## config.mk

```make
export PLATFORM = ihp-sg13g2
export DESIGN_NAME = llc_event_scheduler
export DESIGN_NICKNAME = d
export VERILOG_FILES = /design/src/rtl/llc_pkg.sv /design/src/rtl/llc_event_fifo.sv /design/src/rtl/llc_event_scheduler.sv
export SDC_FILE = /design/constraint.sdc
export NUM_CORES = 1
export LEC_CHECK = 0
export BUFFER_PORTS_ARGS = -buffer_cell sg13g2_buf_2
export CAP_MARGIN = 10
export CORE_AREA = 18 18 176 179
export CTS_BUF_LIST = sg13g2_buf_4
export DETAILED_ROUTE_END_ITERATION = 8
export DIE_AREA = 0 0 194 197
export GPL_ROUTABILITY_DRIVEN = 0
export GPL_TIMING_DRIVEN = 0
export PLACE_DENSITY = 0.8
export SETUP_SLACK_MARGIN = 0.3
export SYNTH_ARGS = -nofsm -noshare
export SYNTH_HDL_FRONTEND = slang
export SYNTH_SLANG_ARGS = --single-unit
```

## constraint.sdc

```tcl
create_clock -name clk -period 1.5 [get_ports clk]
set_clock_uncertainty 0.15 [all_clocks]
set_input_delay 0.15 -clock clk [delete_from_list [all_inputs] [get_ports clk]]
set_output_delay 0.15 -clock clk [all_outputs]
set_load 0.02 [all_outputs]
```

## src/rtl/llc_pkg.sv

```systemverilog
// Shared types for the LLC event scheduler: FSM state codes and event-entry sizing.
package llc_pkg;

    typedef enum logic [2:0] {
        ST_IDLE   = 3'd0,
        ST_EVAL   = 3'd1,
        ST_COMMIT = 3'd2
    } llc_state_t;

    // Entry layout, MSB to LSB: {data, new flags, periodic, ts}
    function automatic int unsigned entry_width(input int unsigned num_inputs,
                                                input int unsigned data_w,
                                                input int unsigned ts_w);
        return num_inputs * data_w + num_inputs + 1 + ts_w;
    endfunction

endpackage

```

## src/rtl/llc_event_fifo.sv

```systemverilog
// Synchronous event FIFO; pointers carry an extra wrap bit to tell full from empty.
module llc_event_fifo #(
    parameter int unsigned WIDTH = 8,
    parameter int unsigned DEPTH = 4
) (
    input  logic             clk,
    input  logic             rst,
    input  logic             push,
    input  logic             pop,
    input  logic [WIDTH-1:0] wr_data,
    output logic [WIDTH-1:0] rd_data,
    output logic             push_ok,
    output logic             full,
    output logic             empty
);

    localparam int unsigned AW = (DEPTH > 1) ? $clog2(DEPTH) : 1;

    logic [AW:0]      wr_ptr;
    logic [AW:0]      rd_ptr;
    logic [WIDTH-1:0] mem [DEPTH];
    logic             pop_ok;

    assign empty   = (wr_ptr == rd_ptr);
    assign full    = (wr_ptr[AW] != rd_ptr[AW]) && (wr_ptr[AW-1:0] == rd_ptr[AW-1:0]);
    assign pop_ok  = pop & ~empty;
    // A pop in the same cycle frees the slot, so a push while full still lands
    assign push_ok = push & (~full | pop_ok);
    assign rd_data = mem[rd_ptr[AW-1:0]];

    always_ff @(posedge clk or posedge rst) begin
        if (rst) begin
            wr_ptr <= '0;
            rd_ptr <= '0;
        end else begin
            if (push_ok) wr_ptr <= wr_ptr + (AW+1)'(1);
            if (pop_ok)  rd_ptr <= rd_ptr + (AW+1)'(1);
        end
    end

    always_ff @(posedge clk) begin
        if (push_ok) mem[wr_ptr[AW-1:0]] <= wr_data;
    end

endmodule

```

## src/rtl/llc_event_scheduler.sv

```systemverilog
// Low-level controller: queues input/periodic events and walks each one through
// the evaluation layers, one layer per cycle, followed by a commit strobe.
module llc_event_scheduler
    import llc_pkg::*;
#(
    parameter int unsigned DATA_W      = 8,
    parameter int unsigned NUM_INPUTS  = 2,
    parameter int unsigned NUM_LAYERS  = 4,
    parameter int unsigned QUEUE_DEPTH = 4,
    parameter int unsigned TS_W        = 8
) (
    input  logic                         clk,
    input  logic                         rst,
    input  logic                         en,
    input  logic [NUM_INPUTS*DATA_W-1:0] in_data,
    input  logic [NUM_INPUTS-1:0]        in_new,
    input  logic                         periodic_tick,
    output logic                         q_push,
    output logic                         q_push_valid,
    output logic                         q_pop,
    output logic                         q_pop_valid,
    output logic                         overflow,
    output logic [2:0]                   llc_state,
    output logic [NUM_LAYERS-1:0]        layer_en,
    output logic [NUM_INPUTS*DATA_W-1:0] cur_data,
    output logic [NUM_INPUTS-1:0]        cur_new,
    output logic                         cur_periodic,
    output logic [TS_W-1:0]              cur_ts,
    output logic                         commit
);

    localparam int unsigned EW    = entry_width(NUM_INPUTS, DATA_W, TS_W);
    localparam int unsigned LW    = (NUM_LAYERS > 1) ? $clog2(NUM_LAYERS) : 1;
    localparam int unsigned P_BIT = TS_W;
    localparam int unsigned N_LSB = TS_W + 1;
    localparam int unsigned D_LSB = TS_W + 1 + NUM_INPUTS;

    llc_state_t      state, state_nxt;
    logic [LW-1:0]   layer, layer_nxt;
    logic [TS_W-1:0] ts;
    logic [EW-1:0]   wr_entry, rd_entry;
    logic            fifo_full, fifo_empty, push_ok, pop_req;

    // Gated by rst so the push strobe drops in the same cycle reset asserts
    assign q_push       = en & ~rst & ((|in_new) | periodic_tick);
    assign q_push_valid = push_ok;
    assign q_pop        = pop_req;
    assign q_pop_valid  = pop_req;
    assign llc_state    = state;
    assign wr_entry     = {in_data, in_new, periodic_tick, ts};

    llc_event_fifo #(
        .WIDTH (EW),
        .DEPTH (QUEUE_DEPTH)
    ) u_fifo (
        .clk     (clk),
        .rst     (rst),
        .push    (q_push),
        .pop     (pop_req),
        .wr_data (wr_entry),
        .rd_data (rd_entry),
        .push_ok (push_ok),
        .full    (fifo_full),
        .empty   (fifo_empty)
    );

    always_comb begin
        state_nxt = state;
        layer_nxt = layer;
        pop_req   = 1'b0;
        layer_en  = '0;
        commit    = 1'b0;
        if (en) begin
            case (state)
                ST_IDLE: begin
                    if (!fifo_empty) begin
                        pop_req   = 1'b1;
                        layer_nxt = '0;
                        state_nxt = ST_EVAL;
                    end
                end
                ST_EVAL: begin
                    layer_en = NUM_LAYERS'(1) << layer;
                    if (layer == LW'(NUM_LAYERS - 1)) state_nxt = ST_COMMIT;
                    else                              layer_nxt = layer + LW'(1);
                end
                ST_COMMIT: begin
                    commit = 1'b1;
                    if (!fifo_empty) begin
                        pop_req   = 1'b1;
                        layer_nxt = '0;
                        state_nxt = ST_EVAL;
                    end else begin
                        state_nxt = ST_IDLE;
                    end
                end
                default: state_nxt = ST_IDLE;
            endcase
        end
    end

    always_ff @(posedge clk or posedge rst) begin
        if (rst) begin
            state    <= ST_IDLE;
            layer    <= '0;
            ts       <= '0;
            overflow <= 1'b0;
        end else begin
            state <= state_nxt;
            layer <= layer_nxt;
            if (en) ts <= ts + TS_W'(1);
            if (q_push && !push_ok) overflow <= 1'b1;
        end
    end

    always_ff @(posedge clk or posedge rst) begin
        if (rst) begin
            cur_data     <= '0;
            cur_new      <= '0;
            cur_periodic <= 1'b0;
            cur_ts       <= '0;
        end else if (pop_req) begin
            cur_data     <= rd_entry[D_LSB +: NUM_INPUTS*DATA_W];
            cur_new      <= rd_entry[N_LSB +: NUM_INPUTS];
            cur_periodic <= rd_entry[P_BIT];
            cur_ts       <= rd_entry[TS_W-1:0];
        end
    end

endmodule
```

Yosys cells after proc, flatten, opt, wreduce, memory -nomap -nowiden --
Memory sizes are Yosys's and may differ from the RTL's. A register that Yosys moved wholly into a read port is not among the register bits. Index checks and enable logic that the tools add are counted.
Storage, ports and cells: flip-flop bits (word level) 20, bits in writable memories 108, output and inout port bits 40, word-level logic and storage cells 56, memories kept 1
Memories:
- u_fifo.mem | words 4, width 27, rd ports 1, clocked after Yosys merged registers in 1, wr ports 1, line llc_event_fifo.sv:21 | logic [WIDTH-1:0] mem [DEPTH];
Cells by class: add/subtract/negate cells 4, equality and inequality tests 10, shift-type cells 1, multiplexer cells 16, bitwise gates (word level) 9, reductions and logical operators 9
Operators by type and width (number):
- $pmux 3 s3 | 1
- $add 8x1->8 const B | 1
- $mux 1 | 8
- $mux 4 | 2
- $ne 2x2->1 const B | 4
- $add 3x1->3 const B | 2
- $mux 3 | 2
- $and 1x1->1 | 4
- $mux 2 | 2
- $pmux 2 s2 | 1
- $reduce_and 4->1 | 1
- $reduce_or 2->1 | 2
- $shl 1x2->4 const A | 1
- $eq 3x1->1 const B | 1
- $eq 3x2->1 const B | 1
- $eq 3x3->1 | 1
- $logic_not 3->1 | 1
- $not 1->1 | 3
- $reduce_and 3->1 | 1
- $add 2x1->2 const B | 1
- $eq 2x2->1 | 1
- $eq 2x2->1 const B | 1
- $logic_and 1x1->1 | 2
- $or 1x1->1 | 2
- 3 further kinds | 3

Longest topological paths before layout --
Gate-level depths: netlist of run 1.
depth after elaboration 9, gate-level depth with buffers 8

Modules after synthesis --
A second synthesis of run 1 with hierarchy kept.
Second synthesis, totals: cells, all modules 416, area, all modules 12394.1 um^2
By module, submodules not included:
- llc_event_fifo | instances 1, cells each 296, area each 9365.9 um^2, seq. area each 5584.7 um^2
- llc_event_scheduler | instances 1, cells each 120, area each 3028.2 um^2, seq. area each 1959.6 um^2

Worst setup path after synthesis of run 1 --
Ideal clock, no wire load.
kind input-to-reg, start input en, end memory u_fifo.mem[0][3] (netlist name), setup time 0.122 ns, arrival time 1.080 ns, data required time 1.228 ns, path slack 0.148 ns, stages 7, path through buf_8 > inv_1 > nor3_2 > and4_1 > buf_8 > buf_8 > mux2_1
Between the ends: elaborated cells between the ends (all ways) 8, classes of those cells mux: 3; bitwise: 5
RTL lines:
- from (decl) | line llc_event_scheduler.sv:14 | input logic en,
- $and 1x1->1 (2 in series) | line llc_event_scheduler.sv:45 | assign q_push = en & ~rst & ((|in_new) | periodic_tick);
- named net q_push | line llc_event_scheduler.sv:18 | output logic q_push,
- $and 1x1->1 | line llc_event_fifo.sv:28 | assign push_ok = push & (~full | pop_ok);
- $mux 1 | line llc_event_fifo.sv:42 | if (push_ok) mem[wr_ptr[AW-1:0]] <= wr_data;
- $mux 1 (implied by the code) | line llc_event_fifo.sv:42
- to (decl) | line llc_event_fifo.sv:21
The timed path passes the listed nets, and every way through them passes these cells.

Worst setup path in the final report of run 1 --
start register u_fifo.rd_ptr[1], end memory u_fifo.mem[1][9] (netlist name)
Between the ends: cells in the longest elaborated chain, start to end 9, elaborated cells between the ends (all ways) 13, classes of those cells eq/ne: 2; mux: 5; bitwise: 5; reduce/logical: 1
RTL lines:
- from (decl) | line llc_event_fifo.sv:20 | logic [AW:0] rd_ptr;
- from (signal assigned) | line llc_event_fifo.sv:37 | if (pop_ok) rd_ptr <= rd_ptr + (AW+1)'(1);
- $eq 3x3->1 | line llc_event_fifo.sv:24 | assign empty = (wr_ptr == rd_ptr);
- $mux 1 | line llc_event_scheduler.sv:76, llc_event_scheduler.sv:89
- $mux 1
- $mux 1 | line llc_event_scheduler.sv:73 | if (en) begin
- $and 1x1->1 | line llc_event_fifo.sv:26 | assign pop_ok = pop & ~empty;
- $or 1x1->1 * | line llc_event_fifo.sv:28
- $and 1x1->1 * | line llc_event_fifo.sv:28
- $mux 1 * | line llc_event_fifo.sv:42
- $mux 1 (implied by the code) * | line llc_event_fifo.sv:42
Mark *: on every way between the ends. The rest lies on a longest branch, timed or not.

==> summary.txt, run 1 <==
Pwr
  – VDD IR max: 16100 uV
  – Final Power: 0.0177 W
  – Power per cell area: 1010 nW/um^2
  – Leakage: 675 nW

Yosys
  – Seq/Total Area, Yosys: 0.613
  – Post-Syn Area: 12300 sq um
  – Ys Warns: 1
  – Register bit total from synthesis: 154
  – Avg Inst Size Synth: 29.9 sq um
  – Yosys cell types: 31
  – Cells after Synth: 412

Finish
  – Share of cells above drive strength 1: 0.294
  – Diode count: 0
  – P&R area growth vs syn: 42.2%
  – Design area: 17500 sq um
  – Layout Nets: 788

Placed design
  – Placed cell area: 13900 sq um
  – Post-DP HPWL: 15.6 mm
  – # port buffers: 59

Die
  – Die width: 194 microns
  – Die H: 197 microns
  – Cell Rows: 42
  – Starting Density: 0.492
  – Total core area: 25000 sq um
  – Tap cells: 0
  – Io pins: 62
  – Die ar.: 38200 sq um

STA
  – RSZ-0062 raised after global routing: yes
  – # setup viols final: 124
  – Post-route clock period utilization: 1.24
  – Fin. max-slew vios: 0
  – Fin crit period: 1860 ps
  – Setup ws final: -359 ps
  – Final Hold Vio Count: 0
  – Max_slew headroom: 0.866
  – Pins over their fanout limit: 1
  – Max Freq: 538 MHz
  – Least-Margin Pin Slew: 337 ps

Outcome
  – Status: complete, but fails checks
  – Failing checks: fanout limit, setup timing

Clock tree
  – Clock Latency Late Sink: 400 ps
  – H-tree depth: 5
  – Clock transition at path regs: 50 ps
  – Clock root cell: buf_4
  – CTS Sinks: 154
  – Cts bufs inserted: 49
  – Max clock buf depth: 3
  – CTS tree: built

GRT
  – GRT Util Overall: 0.0927
  – Pin count of the biggest net entering global routing: 17
  – First-pass GRT wire length: 39.2 mm
  – Initial antenna violation count: 0
  – Number of global-route vias before repair: 4927
  – Total gr overflow: 0

Drt
  – TritonRoute pass-1 iters: 5
  – Via count: 4979
  – DRT Wirelength: 30.4 mm
  – Iteration-0 DRC count of the detailed router: 369
  – Metal3 wire len: 11.6 mm
  – DRC viols: 0
  – Metal2 wire length: 16.7 mm
  – Routed wire per std cell: 39.5 microns
  – Metal4 routed WL: 2.00 mm
  – Routed Antenna Nets: 0
  – Vias per cell: 6.47
  – Uppermost layer routed: Metal5

Setup path
  – Critical Path RT: 1610 ps
  – WS Path Type: reg -> reg
  – Critical Path Fanout Max: 8
  – Worst Setup SP: u_fifo.rd_ptr[1]
  – Worst r2r src: u_fifo.rd_ptr[1]
  – Reg-to-Reg End: u_fifo.mem[1][9]
  – Crit end category: flip-flop
  – Crit path to: u_fifo.mem[1][9]
  – CP Launch Type: flip-flop
  – Cells on worst reg2reg path: 12
  – R2r setup slk: -360 ps
  – Crit path arrival time: 1970 ps

Flow run
  – Max Cap Viol: 0

Worst hold path
  – Worst hold path type: in -> reg
cell usage in the layout, fill, tap and decap left out, types with 2 or more instances in the layout:
master	synthesis	final
nand2_2	0	2
buf_16	6	43
xnor2_1	12	12
nor2_2	0	2
a21o_1	2	2
inv_2	0	3
nor3_2	1	3
o21ai_1	2	2
buf_8	5	32
mux2_1	135	135
nand3_1	3	3
mux4_1	27	27
buf_1	14	55
tiehi	1	108
buf_4	5	54
and2_2	0	2
nand4_1	4	4
nand2_1	5	3
dfrbpq_2	0	11
buf_2	3	71
inv_1	7	10
dlygate4sd3_1	0	23
xor2_1	6	6
and4_1	3	3
nand3b_1	2	2
dfrbpq_1	154	143
worst min path at each step:
stage                       end  cells after the start             start  slack [ps]
3_3_place_gp           overflow                      1          overflow         130
6_report           llc_state[0]                      5                en          50
5_1_grt            llc_state[0]                      5                en          40
2_1_floorplan  u_fifo.rd_ptr[2]                      1  u_fifo.rd_ptr[2]         120
3_5_place_dp   u_fifo.wr_ptr[2]                      1  u_fifo.wr_ptr[2]         140
4_1_cts                overflow                      3               rst         -90
report_power, final:
| group | total (W) | internal, W | switching, W |
|---|---|---|---|
| registers | 0.00899 | 0.00817 | 0.000816 |
| logic | 0.00636 | 0.00397 | 0.00239 |
| clock network | 0.00235 | 0.00121 | 0.00114 |
metal layers:
metal,up-vias,global-route usage
Metal4,15,0.00979
Metal5,-,0
Metal1,2262,-
Metal3,223,0.129
Metal2,2479,0.244
registers in the layout, summed over array words and instances (netlist names):
name           flops
u_fifo.wr_ptr      3
cur_periodic       1
u_fifo.rd_ptr      3
llc_state          2
ts                 8
cur_new            2
cur_data          16
u_fifo.mem       108
layer              2
overflow           1
cur_ts             8
area by class of cell:
| type | instances | area (sq um) |
|---|---|---|
| flip-flops and latches | 154 | 7560 |
| fillers | 876 | 7490 |
| multi-input cells | 216 | 4160 |
| repair buffers | 196 | 3390 |
| plain buffers | 33 | 804 |
| tie cells | 109 | 791 |
| clock buffers | 49 | 711 |
| inverters | 7 | 43.5 |
| clock inverters | 6 | 32.7 |
critical path: stages, from the launching register on:
cell      delay [ps]
dfrbpq_2         230
xor2_1           200
buf_2            130
or4_1            120
buf_8            100
buf_2             80
buf_1             70
nand4_1          120
buf_4            130
buf_16            90
buf_16            80
buf_16            80
mux2_1           150
cell usage after synthesis:
cell	count	area, sq um
a21o_1	2	25.4
a21oi_1	1	9.07
a221oi_1	1	14.5
and2_1	2	18.1
and3_1	1	12.7
and4_1	3	43.5
buf_1	14	102
buf_16	6	272
buf_2	3	27.2
buf_4	5	72.6
buf_8	5	118
dfrbpq_1	154	7540
inv_1	7	38.1
mux2_1	135	2450
mux4_1	27	1030
nand2_1	5	36.3
nand3_1	3	27.2
nand3b_1	2	25.4
nand4_1	4	43.5
nor2_1	2	14.5
nor2b_2	1	12.7
nor3_1	3	27.2
nor3_2	1	16.3
nor4_1	1	10.9
o21ai_1	2	18.1
or2_1	1	9.07
or4_1	1	14.5
tiehi	1	7.26
tielo	1	7.26
xnor2_1	12	174
xor2_1	6	87.1
what timing repair did:
action / 4_1_cts / 5_1_grt
setup buffers: 52 / 32
setup endpoints to repair: 149 / 156
hold buffers: 21 / 3
resized for setup: 151 / 54
pin swaps: 10 / 21
endpoints found under the hold margin: 86 / 5
logic make-up after synthesis:
group                     after synthesis  synth area share
AOI/OAI and AO/OA                       6           0.00545
xor gates and xnor gates               18            0.0212
buffers and inverters                  40            0.0512
DFF                                   154             0.613
muxes                                 162             0.283
other                                   2           0.00118
and+or+nand+nor                        30            0.0254
stage by stage:
| stage | util | instances | hold WS, ps | setup TNS, ps | worst slack (ps) |
|---|---|---|---|---|---|
| 3_3_place_gp | 0.546 | 578 | 125 | 0 | 18.6 |
| 4_1_cts | 0.672 | 735 | -94.0 | -16870 | -226 |
| 5_1_grt | 0.700 | 770 | 39.1 | -40050 | -413 |
| 2_1_floorplan | - | 519 | 118 | 0 | 161 |
| 6_report | 0.700 | 770 | 46.1 | -32350 | -359 |
| 3_5_place_dp | 0.554 | 607 | 137 | -54600 | -654 |
Power figures use the tool's default switching activity.
==> run 2: changes to the inputs <==
--- a/config.mk
+++ b/config.mk
@@ -14,5 +14,5 @@
 export GPL_ROUTABILITY_DRIVEN = 0
 export GPL_TIMING_DRIVEN = 0
-export PLACE_DENSITY = 0.8
+export PLACE_DENSITY = 0.83
 export SETUP_SLACK_MARGIN = 0.3
 export SYNTH_ARGS = -nofsm -noshare
==> constraint.sdc (replaced) <==
create_clock -name clk -period 1.55 [get_ports clk]
set_clock_uncertainty 0.15 [all_clocks]
set_input_delay 0.2325 -clock clk [delete_from_list [all_inputs] [get_ports clk]]
set_output_delay 0.2325 -clock clk [all_outputs]
set_load 0.02 [all_outputs]
==> summary.txt, run 2 (synthesis results as in run 1) <==
Clock tree
  – Max clock buf depth: 3
  – Clock Latency Late Sink: 390 ps
  – H-tree depth: 5
  – CTS Sinks: 154
  – Clock root cell: buf_4
  – Cts bufs inserted: 49
  – CTS tree: built
  – Clock transition at path regs: 40 ps

Drt
  – Iteration-0 DRC count of the detailed router: 193
  – TritonRoute pass-1 iters: 5
  – Vias per cell: 5.77
  – Via count: 4214
  – Routed Antenna Nets: 0
  – Routed wire per std cell: 32.6 microns
  – DRT Wirelength: 23.8 mm
  – DRC viols: 0

GRT
  – Initial antenna violation count: 0
  – First-pass GRT wire length: 35.3 mm
  – GRT Util Overall: 0.0830
  – Number of global-route vias before repair: 4716
  – Pin count of the biggest net entering global routing: 17
  – Total gr overflow: 0

Placed design
  – Placed cells: 607
  – # port buffers: 59
  – Post-DP HPWL: 15.7 mm

Setup path
  – WS Path Type: in -> reg
  – CP Launch Type: input port
  – Critical Path Fanout Max: 8
  – Critical Path RT: 1670 ps
  – Crit end category: flip-flop
  – Crit path arrival time: 1890 ps

Pwr
  – Clock share of power: 0.136
  – Power per cell area: 966 nW/um^2
  – VDD IR max: 9490 uV
  – Switch share: 0.224
  – Leakage: 688 nW
  – Internal: 0.0125 W
  – Sequential fraction of design power: 0.533
  – Sw Pwr: 0.00360 W
  – Logic pwr share: 0.331

Finish
  – Commonest non-fill, non-tap cell in the layout: dfrbpq_1
  – P&R area growth vs syn: 35.2%
  – Utilization after layout: 0.666
  – Post-Layout Cell Count: 730
  – Diode count: 0
  – Multi-input logic area: 4130 sq um
  – Commonest cells after routing, fill and taps aside: dfrbpq_1, mux2_1, tiehi
  – Share of cells above drive strength 1: 0.267
  – Max reg flops: 108
  – Reg area: 7560 sq um
  – Fillers: 1043
  – Layout Nets: 748

STA
  – Max_slew headroom: 0.878
  – Fin crit period: 1770 ps
  – # setup viols final: 113
  – Final Hold Vio Count: 0
  – RSZ-0062 raised after global routing: yes
  – Setup ws final: -222 ps
  – Least-Margin Pin Slew: 305 ps
  – Setup TNS: -14930 ps
  – Pins over their fanout limit: 1
  – Final hold slack: 77.2 ps
  – Max Freq: 564 MHz
  – Post-route clock period utilization: 1.14
  – Fin. max-slew vios: 0

Die
  – Die H: 197 microns
  – Tap cells: 0
  – Total core area: 25000 sq um
  – Die width: 194 microns
  – Die ar.: 38200 sq um
  – Io pins: 62
  – Starting Density: 0.492
  – Cell Rows: 42

Worst hold path
  – Worst hold path type: in -> reg

Flow run
  – Max Cap Viol: 0

Outcome
  – Status: complete, but fails checks
  – Failing checks: fanout limit, setup timing
-- run 2: changes by cell type in the layout (fill, tap and decap cells not counted), moves of 2 or more --
cell / previous run / this run
buf_1: 55 / 38
buf_16: 43 / 31
buf_2: 71 / 64
buf_8: 32 / 28
dfrbpq_1: 143 / 147
dfrbpq_2: 11 / 7
buf_4: 54 / 56
dlygate4sd3_1: 23 / 21
nor2_1: 0 / 2
nor2_2: 2 / 0
nor3_1: 1 / 3
nor3_2: 3 / 1
-- run 2: metal layers --
metal   up-vias  track usage  wire (microns)
Metal4        0            0             410
Metal2     1974        0.208           13200
Metal5        -            0               0
Metal1     2187            -               -
Metal3       53        0.131           10100
-- run 2: worst paths after layout --
check / startpoint / end / slack, ps / depth (start not counted)
worst max-delay path: en / u_fifo.mem[2][20] / -220 / 12
worst min-delay path: en / layer[1] / 80 / 5
worst max register to register: u_fifo.rd_ptr[1] / u_fifo.mem[3][25] / -150 / 12
worst min register to register: u_fifo.wr_ptr[2] / u_fifo.wr_ptr[2] / 140 / 1
max in group asynchronous: rst / cur_data[6] / 760 / 4
min in group asynchronous: rst / u_fifo.wr_ptr[0] / 130 / 3
-- run 2: final cells by class --
class,count,share of cell area
multi-input cells,216,0.248
tie cells,109,0.0476
inverters,7,0.00284
clock inverters,6,0.00196
clock buffers,49,0.0428
plain buffers,33,0.0486
repair buffers,156,0.154
flip-flops and latches,154,0.454
-- run 2: what timing repair did --
action	CTS	global route
setup endpoints to repair	147	150
pin swaps	6	4
cloned	0	0
setup buffers	34	12
hold buffers	21	1
gates resized for setup	126	30
hold endpoints to repair	85	3
-- run 2: worst max-delay path: stages --
cell,delay (ps)
buf_16,50
buf_8,70
dlygate4sd3_1,450
inv_4,60
nor3_2,240
buf_1,150
nand4_1,130
buf_4,120
buf_16,90
buf_16,80
buf_16,80
mux2_1,150
-- run 2: power groups by stage --
stage               logic, W  registers, W  clock network [W]
global placement     0.00394       0.00851                  0
detailed placement   0.00416       0.00860                  0
CTS                  0.00509       0.00856            0.00219
global route         0.00562       0.00871            0.00237
finish               0.00531       0.00857            0.00219
floorplan            0.00300       0.00855                  0
-- run 2: per-stage QoR --
step	setup slack [ps]	total power, W	cell area (sq um)
global route	-302	0.0167	16600
floorplan	151	0.0116	13200
finish	-222	0.0161	16600
detailed placement	-652	0.0128	13900
CTS	-195	0.0158	16400
global placement	-10.8	0.0124	13700
==> run 3: changes to the inputs <==
Settings changed: ABC_AREA set to 1, BUFFER_PORTS_ARGS -buffer_cell sg13g2_buf_2 to -buffer_cell sg13g2_buf_4, CORE_AREA 18 18 176 179 to 18 18 186 189, DIE_AREA 0 0 194 197 to 0 0 204 207, PLACE_DENSITY 0.83 to 0.82.
==> summary.txt, run 3 <==
Finish
  – Max reg flops: 108
  – P&R area growth vs syn: 33.4%
  – Layout Nets: 1209
  – Fillers: 1304
  – Utilization after layout: 0.652
  – Design area: 18600 sq um
  – Commonest non-fill, non-tap cell in the layout: nand2_1
  – Commonest cells after routing, fill and taps aside: nand2_1, dfrbpq_1, buf_4
  – Diode count: 0
  – Share of cells above drive strength 1: 0.229

Clock tree
  – Clock Latency Late Sink: 400 ps
  – Max clock buf depth: 3
  – CTS tree: built
  – Clock transition at path regs: 60 ps
  – Clock root cell: buf_4
  – H-tree depth: 5
  – Cts bufs inserted: 49
  – CTS Sinks: 154

Pwr
  – Switch share: 0.295
  – Leakage: 782 nW
  – Sw Pwr: 0.00524 W
  – Sequential fraction of design power: 0.469
  – Clock share of power: 0.127
  – VDD IR max: 10500 uV
  – Internal: 0.0125 W
  – Logic pwr share: 0.404
  – Power per cell area: 956 nW/um^2

Setup path
  – Critical Path Fanout Max: 3
  – Crit end category: primary output
  – CP Launch Type: flip-flop
  – WS Path Type: reg -> out
  – Critical Path RT: 1170 ps
  – Crit path arrival time: 1550 ps

Die
  – Io pins: 62
  – Cell Rows: 45
  – Die H: 207 microns
  – Starting Density: 0.489
  – Tap cells: 0
  – Die ar.: 42200 sq um
  – Total core area: 28500 sq um
  – Die width: 204 microns

STA
  – # setup viols final: 97
  – Fin crit period: 1930 ps
  – Max Freq: 517 MHz
  – Setup ws final: -384 ps
  – Least-Margin Pin Slew: 271 ps
  – RSZ-0062 raised after global routing: yes
  – Fin. max-slew vios: 0
  – Pins over their fanout limit: 1
  – Final Hold Vio Count: 0
  – Post-route clock period utilization: 1.25
  – Max_slew headroom: 0.892

Placed design
  – # port buffers: 59
  – Placed cell area: 16100 sq um
  – Post-DP HPWL: 24.2 mm

GRT
  – Most congested layer reported by global routing: Metal2
  – Grt Metal4 use: 0.0122
  – First-pass GRT wire length: 52.0 mm
  – GRT Util Overall: 0.110
  – Initial antenna violation count: 0
  – Metal3 usage: 0.160
  – Total gr overflow: 0
  – Number of global-route vias before repair: 7257
  – Pin count of the biggest net entering global routing: 17
  – Grt Metal2 use: 0.283

Yosys
  – Main synth FF type: dfrbpq_1
  – Register bit total from synthesis: 154
  – Ys Warns: 1
  – Largest cells by area after synthesis: dfrbpq_1, nand2_1, nand4_1, nand2b_1, buf_8
  – Avg Inst Size Synth: 16.7 sq um
  – Largest area contributor in the netlist: dfrbpq_1
  – Top-count cell post-synth: nand2_1
  – Top-area cell type share of the netlist area: 0.542
  – Seq/Total Area, Yosys: 0.542
  – Post-Syn Area: 13900 sq um
  – Yosys cell types: 28
  – Commonest cells in the netlist: nand2_1, dfrbpq_1, nand4_1, nand2b_1, nand3_1
  – Cells after Synth: 836

Flow run
  – Max Cap Viol: 0

Drt
  – Via count: 7443
  – Routed wire per std cell: 29.8 microns
  – DRT Wirelength: 35.4 mm
  – Vias per cell: 6.25
  – Routed Antenna Nets: 0
  – Iteration-0 DRC count of the detailed router: 661
  – TritonRoute pass-1 iters: 5
  – DRC viols: 0

Worst hold path
  – Worst hold path type: in -> async

Outcome
  – Failing checks: fanout limit, setup timing
  – Status: complete, but fails checks
run 3: cell count changes after synthesis, moves of 8 or more:
cell | before | now
buf_2 | 3 | 32
a22oi_1 | 0 | 27
buf_8 | 5 | 18
nand3_1 | 3 | 37
and2_1 | 2 | 29
buf_4 | 5 | 13
nand4_1 | 4 | 109
nand2b_1 | 0 | 55
o21ai_1 | 2 | 32
mux2_1 | 135 | 0
mux4_1 | 27 | 0
nand2_1 | 5 | 256
run 3: final cells by class:
type                            count  area, sq um  area share
Sequential cell                   154         7550       0.407
Multi-Input combinational cell    584         5240       0.282
Timing Repair Buffer              193         2850       0.154
Buffer                             80         1270      0.0686
Tie cell                          109          791      0.0426
Clock buffer                       49          711      0.0383
Inverter                           16          118     0.00635
Clock inverter                      6         32.7     0.00176
run 3: path summary, 6_finish.rpt:
path / start / to / slack [ps] / depth (start not counted)
setup / recovery: u_fifo.wr_ptr[0] / q_pop_valid / -380 / 13
hold / removal: rst / cur_ts[1] / 130 / 3
setup reg to reg: u_fifo.wr_ptr[0] / cur_data[9] / -210 / 17
hold reg to reg: cur_data[13] / cur_data[13] / 140 / 2
max in group asynchronous: rst / ts[4] / 360 / 6
min in group clk: en / overflow / 130 / 6
run 3: worst max-delay path: stages (launching register included):
cell	delay [ps]
dfrbpq_1	200
buf_8	90
xor2_1	110
nor2_2	110
buf_1	100
buf_1	60
buf_1	60
buf_2	70
nand2_2	50
nand2_2	40
buf_8	80
inv_8	30
buf_8	70
buf_8	70
run 3: power by group through the flow:
stage | clock network, W | registers [W] | logic, W
floorplan | 0 | 0.00833 | 0.00335
global placement | 0 | 0.00827 | 0.00493
detailed placement | 0 | 0.00832 | 0.00540
CTS | 0.00220 | 0.00828 | 0.00658
global route | 0.00243 | 0.00842 | 0.00768
finish | 0.00226 | 0.00832 | 0.00718
run 3: what timing repair did:
item,4_1_cts,5_1_grt
hold buffers,23,0
setup buffers,22,12
endpoints found under the hold margin,88,0
setup endpoints to repair,148,156
pin swaps,8,11
resized for setup,141,44
run 3: logic make-up (layout without fill, tap and decap cells):
| family | after synthesis | after routing | synth area share |
|---|---|---|---|
| simple gates | 507 | 507 | 0.312 |
| flops | 154 | 154 | 0.542 |
| buf+inv | 96 | 344 | 0.0864 |
| compound gates | 64 | 64 | 0.0454 |
| xor+xnor | 13 | 13 | 0.0136 |
| other cells | 2 | 109 | 0.00104 |
run 3: per-layer routing:
layer | vias to the layer above | routed length (microns)
Metal1 | 3537 | -
Metal2 | 3419 | 17700
Metal3 | 463 | 14200
Metal4 | 24 | 3420
Metal5 | - | 170
run 3: through the flow:
step                TNS, ps  hold slack, ps  std cells  total power (W)  worst slack, ps
floorplan                 0             112        943           0.0117              309
global placement          0             123       1002           0.0132              118
detailed placement   -27480             125       1079           0.0137             -501
CTS                   -6670            44.0       1179           0.0171             -344
global route         -18380            94.5       1191           0.0185             -495
finish               -11450             129       1191           0.0178             -384
